===== src/rtl/bus_dp_pkg.sv =====
// Shared encodings for the bus datapath: ALU operation codes and control FSM states.
package bus_dp_pkg;

  typedef enum logic [2:0] {
    OpAdd  = 3'd0,
    OpSub  = 3'd1,
    OpAnd  = 3'd2,
    OpOr   = 3'd3,
    OpShl  = 3'd4,
    OpShr  = 3'd5,
    OpMul  = 3'd6,
    OpMovi = 3'd7
  } op_e;

  typedef enum logic [2:0] {
    StIdle = 3'd0,
    StTA   = 3'd1,
    StTB   = 3'd2,
    StTW   = 3'd3,
    StTW2  = 3'd4,
    StDone = 3'd5
  } state_e;

endpackage


===== src/rtl/bus_dp_alu.sv =====
// Combinational ALU: evaluates Y op C into a double-width Z (z_hi, z_lo).
module bus_dp_alu
  import bus_dp_pkg::*;
#(
  parameter int unsigned DATA_W = 32
) (
  input  logic [DATA_W-1:0] y,
  input  logic [DATA_W-1:0] c,
  input  op_e               op,
  output logic [DATA_W-1:0] z_hi,
  output logic [DATA_W-1:0] z_lo
);

  localparam int unsigned SW = (DATA_W > 1) ? $clog2(DATA_W) : 1;

  logic [SW-1:0]         w_shamt;
  logic [2*DATA_W-1:0]   w_prod;

  assign w_shamt = c[SW-1:0];
  assign w_prod  = {{DATA_W{1'b0}}, y} * {{DATA_W{1'b0}}, c};

  always_comb begin
    z_hi = '0;
    z_lo = '0;
    case (op)
      OpAdd:   z_lo = y + c;
      OpSub:   z_lo = y - c;
      OpAnd:   z_lo = y & c;
      OpOr:    z_lo = y | c;
      OpShl:   z_lo = y << w_shamt;
      OpShr:   z_lo = y >> w_shamt;
      OpMul:   {z_hi, z_lo} = w_prod;
      OpMovi:  z_lo = c;
      default: z_lo = '0;
    endcase
  end

endmodule


===== src/rtl/bus_datapath_seq.sv =====
// Single-bus style sequenced datapath: register file, Y/Z/HI/LO staging and a
// multi-cycle control FSM that executes one operation per start request.
module bus_datapath_seq
  import bus_dp_pkg::*;
#(
  parameter int unsigned DATA_W  = 32,
  parameter int unsigned NREGS   = 16,
  parameter bit          R0_ZERO = 1'b1,
  localparam int unsigned RW     = $clog2(NREGS)
) (
  input  logic              clock,
  input  logic              clear,
  input  logic              start,
  input  logic [2:0]        op,
  input  logic [RW-1:0]     ra,
  input  logic [RW-1:0]     rb,
  input  logic [RW-1:0]     rc,
  input  logic              imm_sel,
  input  logic [DATA_W-1:0] imm,
  output logic              busy,
  output logic              done,
  input  logic [RW-1:0]     rd_sel,
  output logic [DATA_W-1:0] rd_data,
  output logic [DATA_W-1:0] hi_out,
  output logic [DATA_W-1:0] lo_out
);

  state_e              r_state;
  state_e              w_state_next;

  logic [DATA_W-1:0]   r_regs [NREGS];
  logic [DATA_W-1:0]   r_y;
  logic [DATA_W-1:0]   r_zhi;
  logic [DATA_W-1:0]   r_zlo;
  logic [DATA_W-1:0]   r_hi;
  logic [DATA_W-1:0]   r_lo;

  op_e                 r_op;
  logic [RW-1:0]       r_ra;
  logic [RW-1:0]       r_rb;
  logic [RW-1:0]       r_rc;
  logic                r_imm_sel;
  logic [DATA_W-1:0]   r_imm;

  logic [DATA_W-1:0]   w_b;
  logic [DATA_W-1:0]   w_c;
  logic [DATA_W-1:0]   w_zhi;
  logic [DATA_W-1:0]   w_zlo;

  // R0 reads as zero only on the B path; the C path always sees the stored value.
  assign w_b = (R0_ZERO && (r_rb == '0)) ? '0 : r_regs[r_rb];
  assign w_c = r_imm_sel ? r_imm : r_regs[r_rc];

  bus_dp_alu #(
    .DATA_W (DATA_W)
  ) u_alu (
    .y    (r_y),
    .c    (w_c),
    .op   (r_op),
    .z_hi (w_zhi),
    .z_lo (w_zlo)
  );

  always_ff @(posedge clock or negedge clear) begin
    if (!clear) begin
      r_state <= StIdle;
    end else begin
      r_state <= w_state_next;
    end
  end

  always_comb begin
    w_state_next = r_state;
    busy         = 1'b1;
    done         = 1'b0;
    case (r_state)
      StIdle: begin
        busy = 1'b0;
        if (start) w_state_next = StTA;
      end
      StTA:    w_state_next = StTB;
      StTB:    w_state_next = StTW;
      StTW:    w_state_next = (r_op == OpMul) ? StTW2 : StDone;
      StTW2:   w_state_next = StDone;
      StDone: begin
        done         = 1'b1;
        w_state_next = StIdle;
      end
      default: w_state_next = StIdle;
    endcase
  end

  always_ff @(posedge clock or negedge clear) begin
    if (!clear) begin
      for (int i = 0; i < NREGS; i++) r_regs[i] <= '0;
      r_y       <= '0;
      r_zhi     <= '0;
      r_zlo     <= '0;
      r_hi      <= '0;
      r_lo      <= '0;
      r_op      <= OpAdd;
      r_ra      <= '0;
      r_rb      <= '0;
      r_rc      <= '0;
      r_imm_sel <= 1'b0;
      r_imm     <= '0;
    end else begin
      case (r_state)
        StIdle: begin
          if (start) begin
            r_op      <= op_e'(op);
            r_ra      <= ra;
            r_rb      <= rb;
            r_rc      <= rc;
            r_imm_sel <= imm_sel;
            r_imm     <= imm;
          end
        end
        StTA: r_y <= w_b;
        StTB: begin
          r_zhi <= w_zhi;
          r_zlo <= w_zlo;
        end
        StTW: begin
          if (r_op == OpMul) r_lo <= r_zlo;
          else               r_regs[r_ra] <= r_zlo;
        end
        StTW2: r_hi <= r_zhi;
        default: ;
      endcase
    end
  end

  assign rd_data = r_regs[rd_sel];
  assign hi_out  = r_hi;
  assign lo_out  = r_lo;

endmodule

===== config.mk =====
export PLATFORM = ihp-sg13g2
export DESIGN_NAME = bus_datapath_seq
export DESIGN_NICKNAME = d
export VERILOG_FILES = /design/src/rtl/bus_dp_pkg.sv /design/src/rtl/bus_dp_alu.sv /design/src/rtl/bus_datapath_seq.sv
export SDC_FILE = /design/constraint.sdc
export NUM_CORES = 2
export LEC_CHECK = 0
export BUFFER_PORTS_ARGS = -buffer_cell sg13g2_buf_2
export CELL_PAD_IN_SITES_DETAIL_PLACEMENT = 0
export CELL_PAD_IN_SITES_GLOBAL_PLACEMENT = 1
export CORE_MARGIN = 18
export CORE_UTILIZATION = 53
export CTS_BUF_LIST = sg13g2_buf_2
export DETAILED_ROUTE_END_ITERATION = 8
export PLACE_DENSITY_LB_ADDON = 0.1
export SLEW_MARGIN = 0
export SYNTH_ARGS = -nofsm -noshare
export SYNTH_HDL_FRONTEND = slang
export SYNTH_SLANG_ARGS = --single-unit
export TNS_END_PERCENT = 1

===== constraint.sdc =====
create_clock -name clock -period 7.4 [get_ports clock]
set_clock_uncertainty 0.05 [all_clocks]
set_input_delay 1.11 -clock clock [delete_from_list [all_inputs] [get_ports clock]]
set_output_delay 1.11 -clock clock [all_outputs]
set_load 0.05 [all_outputs]

; ---- Yosys cells after proc, flatten, opt, wreduce, memory -nomap -nowiden
; Cells that the tools add are included.
[totals]
regBits = 723
input_bits = 55
[classes]
add_sub_neg = 2
n_mul = 1
order_cmp = 5
eq_ne = 13
shifts = 2
muxes = 21
bitwise = 7
n_reduce_logical = 7
[ops]
columns = operator, count
row1 = bitwise mux 512 bit, 1
row2 = binary-select mux 32 bit (select 4 bit), 3
row3 = two-way mux 32 bit, 10
row4 = one-hot mux 32 bit (8 select lines), 1
row5 = demux 32 bit (select 4 bit), 1
row6 = multiplier 32 x 32 -> 64 bit, 1
row7 = adder 32 bit, 1
row8 = AND 32 bit, 1
row9 = OR 32 bit, 1
row10 = << shifter 32 x 5 -> 32 bit, 1
row11 = >> shifter 32 x 5 -> 32 bit, 1
row12 = subtractor 32 bit, 1
row13 = >= comparator 5 bit (second input constant), 4
row14 = inverter 4 -> 5 bit, 4
row15 = equality test 3 bit (second input constant), 6
row16 = one-hot mux 3 bit (5 select lines), 1
row17 = equality test 3 x 2 -> 1 bit (second input constant), 4
row18 = equality test 3 x 1 -> 1 bit (second input constant), 2
row19 = logical NOT 3 bit, 2
row20 = AND reduction 2 bit, 3
row21 = less-than comparator 5 x 1 -> 1 bit (second input constant), 1
row22 = logical NOT 4 bit, 1
row23 = two-way mux 1 bit, 3
row24 = two-way mux 3 bit, 1
row25 = 3 further kinds, 3

; ---- Longest topological paths before layout
[logic_depth]
ltp_word = 7
depth_mapped = 55

; ---- By module
; From an unflattened synthesis, not the netlist that was laid out.
[hier_totals]
cells_unflattened = 11939
hier_area_um2 = 170416.9
[modules_own_cells]
columns = module, instances, cells_per_inst, area_per_inst_um2, seq_area_each_um2
row1 = bus_dp_alu, 1, 9364, 97374.8, 0.0
row2 = bus_datapath_seq, 1, 2575, 73042.1, 35418.9

; ---- Worst setup path after synthesis
; No wires, ideal clock.
[synth_timing]
path_kind = register to register
start = register r_rc[0]
end = register r_zhi[30]
setup_time_ns = 0.128
arrival_ns = 5.545
slack_ns = 1.677
path_stages_with_launch = 54
n_path_buf = 18
synth_period_minus_slack_ns = 5.723
cell_sequence = dfrbpq_1 buf_16 buf_16 buf_16 buf_16 buf_8 buf_8 mux2_1 mux4_1 o21ai_1 buf_4 nor2_1 buf_8 a22oi_1 a21oi_1 a21o_1 buf_1 and4_1 (+18 left out) a21o_1 mux2_1 and2_1 buf_1 and3_1 a221oi_1 buf_2 nand2_1 a22oi_1 and3_1 buf_4 o21ai_1 a21oi_2 o21ai_1 a22oi_1 mux2_1 xnor2_1 o21ai_1
[synth_via]
elab_chain_len = 7
[synth_rtl]
columns = element, line_no
row1 = from (decl), bus_datapath_seq.sv:41  ; logic [RW-1:0] r_rc;
row2 = from (signal assigned), bus_datapath_seq.sv:114  ; r_rc <= rc;
row3 = inverter 4 -> 5 bit (not written as such), bus_datapath_seq.sv:52  ; assign w_c = r_imm_sel ? r_imm : r_regs[r_rc];
row4 = binary-select mux 32 bit (select 4 bit), bus_datapath_seq.sv:52
row5 = two-way mux 32 bit (not written as such) (2 in series), bus_datapath_seq.sv:52
row6 = two-way mux 32 bit, bus_datapath_seq.sv:52
row7 = multiplier 32 x 32 -> 64 bit, bus_dp_alu.sv:20  ; assign w_prod = {{DATA_W{1'b0}}, y} * {{DATA_W{1'b0}}, c};
row8 = two-way mux 32 bit, bus_dp_alu.sv:25  ; case (op)
row9 = to (signal assigned), bus_datapath_seq.sv:121  ; r_zhi <= w_zhi;
row10 = to (decl), bus_datapath_seq.sv:33  ; logic [DATA_W-1:0] r_zhi;
; No other way between the ends. The select of a mux whose other input is x is not followed.
; A chain may end at the register's enable or synchronous reset.

; ---- Worst setup path after layout
; Same ends and word-level chain as after synthesis.

==> results.md <==
- The y dimension of the die is 621 um.
- The maximum clock frequency is 141 MHz.
- For this run, the share of the core covered by cells in the final layout is 0.542.
- The hold violation count in the final report was 0.
- Counting instances, the worst hold path has a depth of 2.
- The wire length on Metal2 is 243 mm.
- For this run, the slowest stage of the critical path takes 0.41 ns.
- Pin placement for this block handled 153 I/O pins.
- A synthesized cell averages 13.3 sq um.
- The worst path in the final design needs a cycle of slightly above 7 ns, including I/O delays and setup.
- The most common cell in the synthesized netlist is buf_1.
- The clock latency on the worst-skew pair is slightly below 0.9 ns.
- In the detailed route, the total length drawn on Metal4 is about 52 mm.
- The number of sinks driven by the clock tree is 723.
- The number of iterations in the first detailed-routing pass is 5.
- The final critical-path share of the clock period is 0.961.
- The cell area that synthesis handed to floorplanning was 182,000 sq um.
- The overall routing resource usage is 0.175.
- The final count of negative-setup-slack endpoints is 0.
- STA puts the critical path data required time at 8.09 ns.
- The filler cells instantiated in the layout total 19,900.
- The amount of wire on Metal3 after detailed routing is around 250 mm.
- The floorplan step set the die width to 621 um.
- Relative to the synthesized area, the layout overhead comes to 1.63%.
- The initial standard-cell utilization of the core is 0.533.
- By area the synthesized netlist is led by dfrbpq_1 20%, xnor2_1 11%, mux2_1 8.8%.
- The post-route cell area is ~180,000 sq um.
- The gate count after technology mapping is 13,700.
- Setup repair after global routing could not meet its margin everywhere.
- The number of global-route vias before repair is roughly 94,000.
- The number of placement rows is about 150.
- The run finished, with violations left.
- The initial antenna violation count came to 8.
- The detail route stage leaves a number of antenna-violating nets equal to 0.
- The maximum fanout encountered on the critical timing path is 5.
- The register bit total from synthesis is 723.
- The slowest stage cell on the critical path is o21ai_1.
- The clock tree from TritonCTS is done.
- The root buffer cell is buf_2.
- The critical path is of the reg -> reg type.
- The clock edge transition at the registers on the reported setup and hold paths is ~0.06 ns.
- In this run the tightest slew margin relative to its limit is 0.524.
- The number of max-slew violations in the final report is 0.
- In this run the cell area measured after placement is 177,000 sq um.
- Dividing the detail-routed wire length by the instance count gives just under 40 um.
- The max-fanout violation count was 1.
- The layout cell share with drive strength beyond 1 is 0.0769.
- The worst hold slack is 0.242 ns.
- The leftover overflow at the end of global routing is 0.
- The share of the yosys chip area belonging to registers is 0.195.
- The count of max-cap constraint violations is 0.
- The checks that failed: max-fanout violations.
- The total wire length is roughly 550 mm.
- The number of cells after detailed placement is 13,300.
- The path class of the tightest hold or removal check is reg -> reg.
- Of the post-synthesis cell area, the dominant cell type holds 0.195.
- The first-pass GRT wire length is between 700 and 800 mm.
- The DRC marker count from the first detailed-route iteration is 8,523.
- Entering global routing, the biggest net connects 17 pins.
- The worst setup path is captured at a register.
- The floorplan step defined a core boundary enclosing 341,000 sq um.
- Synthesis produced a netlist with a net count of 13,700.
- The level count of the clock H-tree is 5.
- The estimated wirelength of the detail-placed design is around 460 mm.
- The number of tap cells added at floorplan is 0.
- The number of hold buffers added after CTS was 0.
- At the pin with the least slew margin, the transition time is 1.19 ns.
- The final weighted congestion of routability-driven global placement is 0.641.
- The overall die area is 386,000 sq um.
- The longest clock path from root to sink contains 4 buffers.
- The flip-flop cell with the highest count after synthesis is dfrbpq_1.
- The type of element launching the critical path is a register.
- The mean number of vias per cell is 7.24.
- The cell type with the highest occurrence count on the critical path is o21ai_1.
- The arrival time reported for the critical path endpoint is between 7 and 8 ns.
- The final route contains between 100k and 150k vias.
- The setup slack of the most critical reg-to-reg path is roughly 0.29 ns.
- The Yosys warning count is 1.
- Input and output buffers added on the ports amount to roughly 150.
- The total CTS buffers is 222.
- The net count reported at finish is 14,000.
- The biggest area consumer among synthesized cells is dfrbpq_1.
- The number of cells on the worst reg-to-reg path is 46.
- The post-layout instance count excluding filler cells is 14,100.
- For this run, design rule violations remaining after detail routing come to 0.
- By count the netlist is led by 1,690 x buf_1, 1,504 x nand2_1, 1,392 x xnor2_1.
- The number of library cell types mapped by synthesis is 43.
==> layout make-up <==
class                           instances  area (sq um)  share of cell area
Timing Repair Buffer                 2352         19800               0.107
Antenna cell                            2          10.9           0.0000590
Clock buffer                          235          2130              0.0116
Inverter                              208          1150             0.00623
Clock inverter                        107           642             0.00348
Sequential cell                       723         35400               0.192
Multi-Input combinational cell      10500        125000               0.679
==> stage by stage <==
stage               worst slack (ns)  setup TNS (ns)
floorplan                       1.68               0
global placement              -0.330           -1.05
detailed placement            -0.355           -2.23
CTS                          0.00137               0
global route                  -0.196          -0.551
finish                         0.288               0
==> state kept, by name, summed over array words and instances, names as in the netlist <==
name and cells:
r_rc 4, r_op 3, r_regs 512, r_state 3, r_ra 4, r_rb 4
r_zlo 32, r_imm_sel 1, lo_out 32, r_zhi 32, hi_out 32, r_imm 32
r_y 32
==> worst max-delay path: cells and delay by family (launching register included) <==
family,cells,cell delay (ns)
buffers and inverters,12,1.58
and+or+nand+nor,6,0.66
xor gates and xnor gates,8,1.21
muxes,6,1.23
AOI/OAI and AO/OA,14,1.99
DFF,1,0.25
==> logic make-up (layout without fill, tap and decap cells) <==
| group | after synthesis | count (layout) | share of synthesized area |
|---|---|---|---|
| buffers and inverters | 2462 | 2902 | 0.118 |
| DFF | 723 | 723 | 0.195 |
| xor gates and xnor gates | 1892 | 1892 | 0.151 |
| and+or+nand+nor | 4608 | 4608 | 0.221 |
| muxes | 1247 | 1247 | 0.165 |
| AOI/OAI and AO/OA | 2720 | 2720 | 0.150 |
| other | 0 | 2 | 0 |
==> final timing paths <==
check,startpoint,to
worst min register to register,r_zhi[10],r_zhi[10]
min in group asynchronous,clear,r_regs[222]
worst max register to register,r_rc[0],r_zhi[30]
worst max-delay path,r_rc[0],r_zhi[30]
max in group asynchronous,clear,r_regs[422]
worst min-delay path,r_zhi[10],r_zhi[10]
==> placed cells by master, fill, tap and decap left out, types with 5 or more instances in the layout <==
master    instances
and2_1          215
or2_1           222
nand2_1        1496
o21ai_1        1244
nand2b_1        201
buf_4            81
inv_2            30
nor2_2           37
or3_1           228
a21oi_2          37
nor2b_1         143
a21oi_1         699
and3_2            5
mux4_1          366
nand3_1         282
and4_1           44
nand2b_2          6
nor4_1           70
buf_1          1760
nand2_2          14
inv_1           282
nor4_2           26
a21o_1          318
and3_1           60
nor3_1          440
buf_8            79
nand3b_1         25
xor2_1          500
mux2_1          880
nand4_1         162
nor3_2           78
nor2_1          813
a221oi_1        142
or4_1            29
xnor2_1        1392
a22oi_1         276
buf_2           664
dfrbpq_1        720
==> timing repair <==
action,4_1_cts,5_1_grt
cloned,0,0
hold endpoints to repair,0,0
setup buffers,35,382
pin swaps,25,314
gates resized for setup,18,280
setup endpoints to repair,14,22
==> layer usage <==
layer / global-route usage / up-vias / share of wire
Metal1: - / 47600 / -
Metal2: 0.392 / 48400 / 0.44
Metal3: 0.291 / 5738 / 0.45
Metal4: 0.0213 / 295 / 0.095
Metal5: 0.00565 / - / 0.011
Power is left out: the tool's default activity adds up to more than one toggle a clock period on the data nets, which glitch-free logic cannot reach.
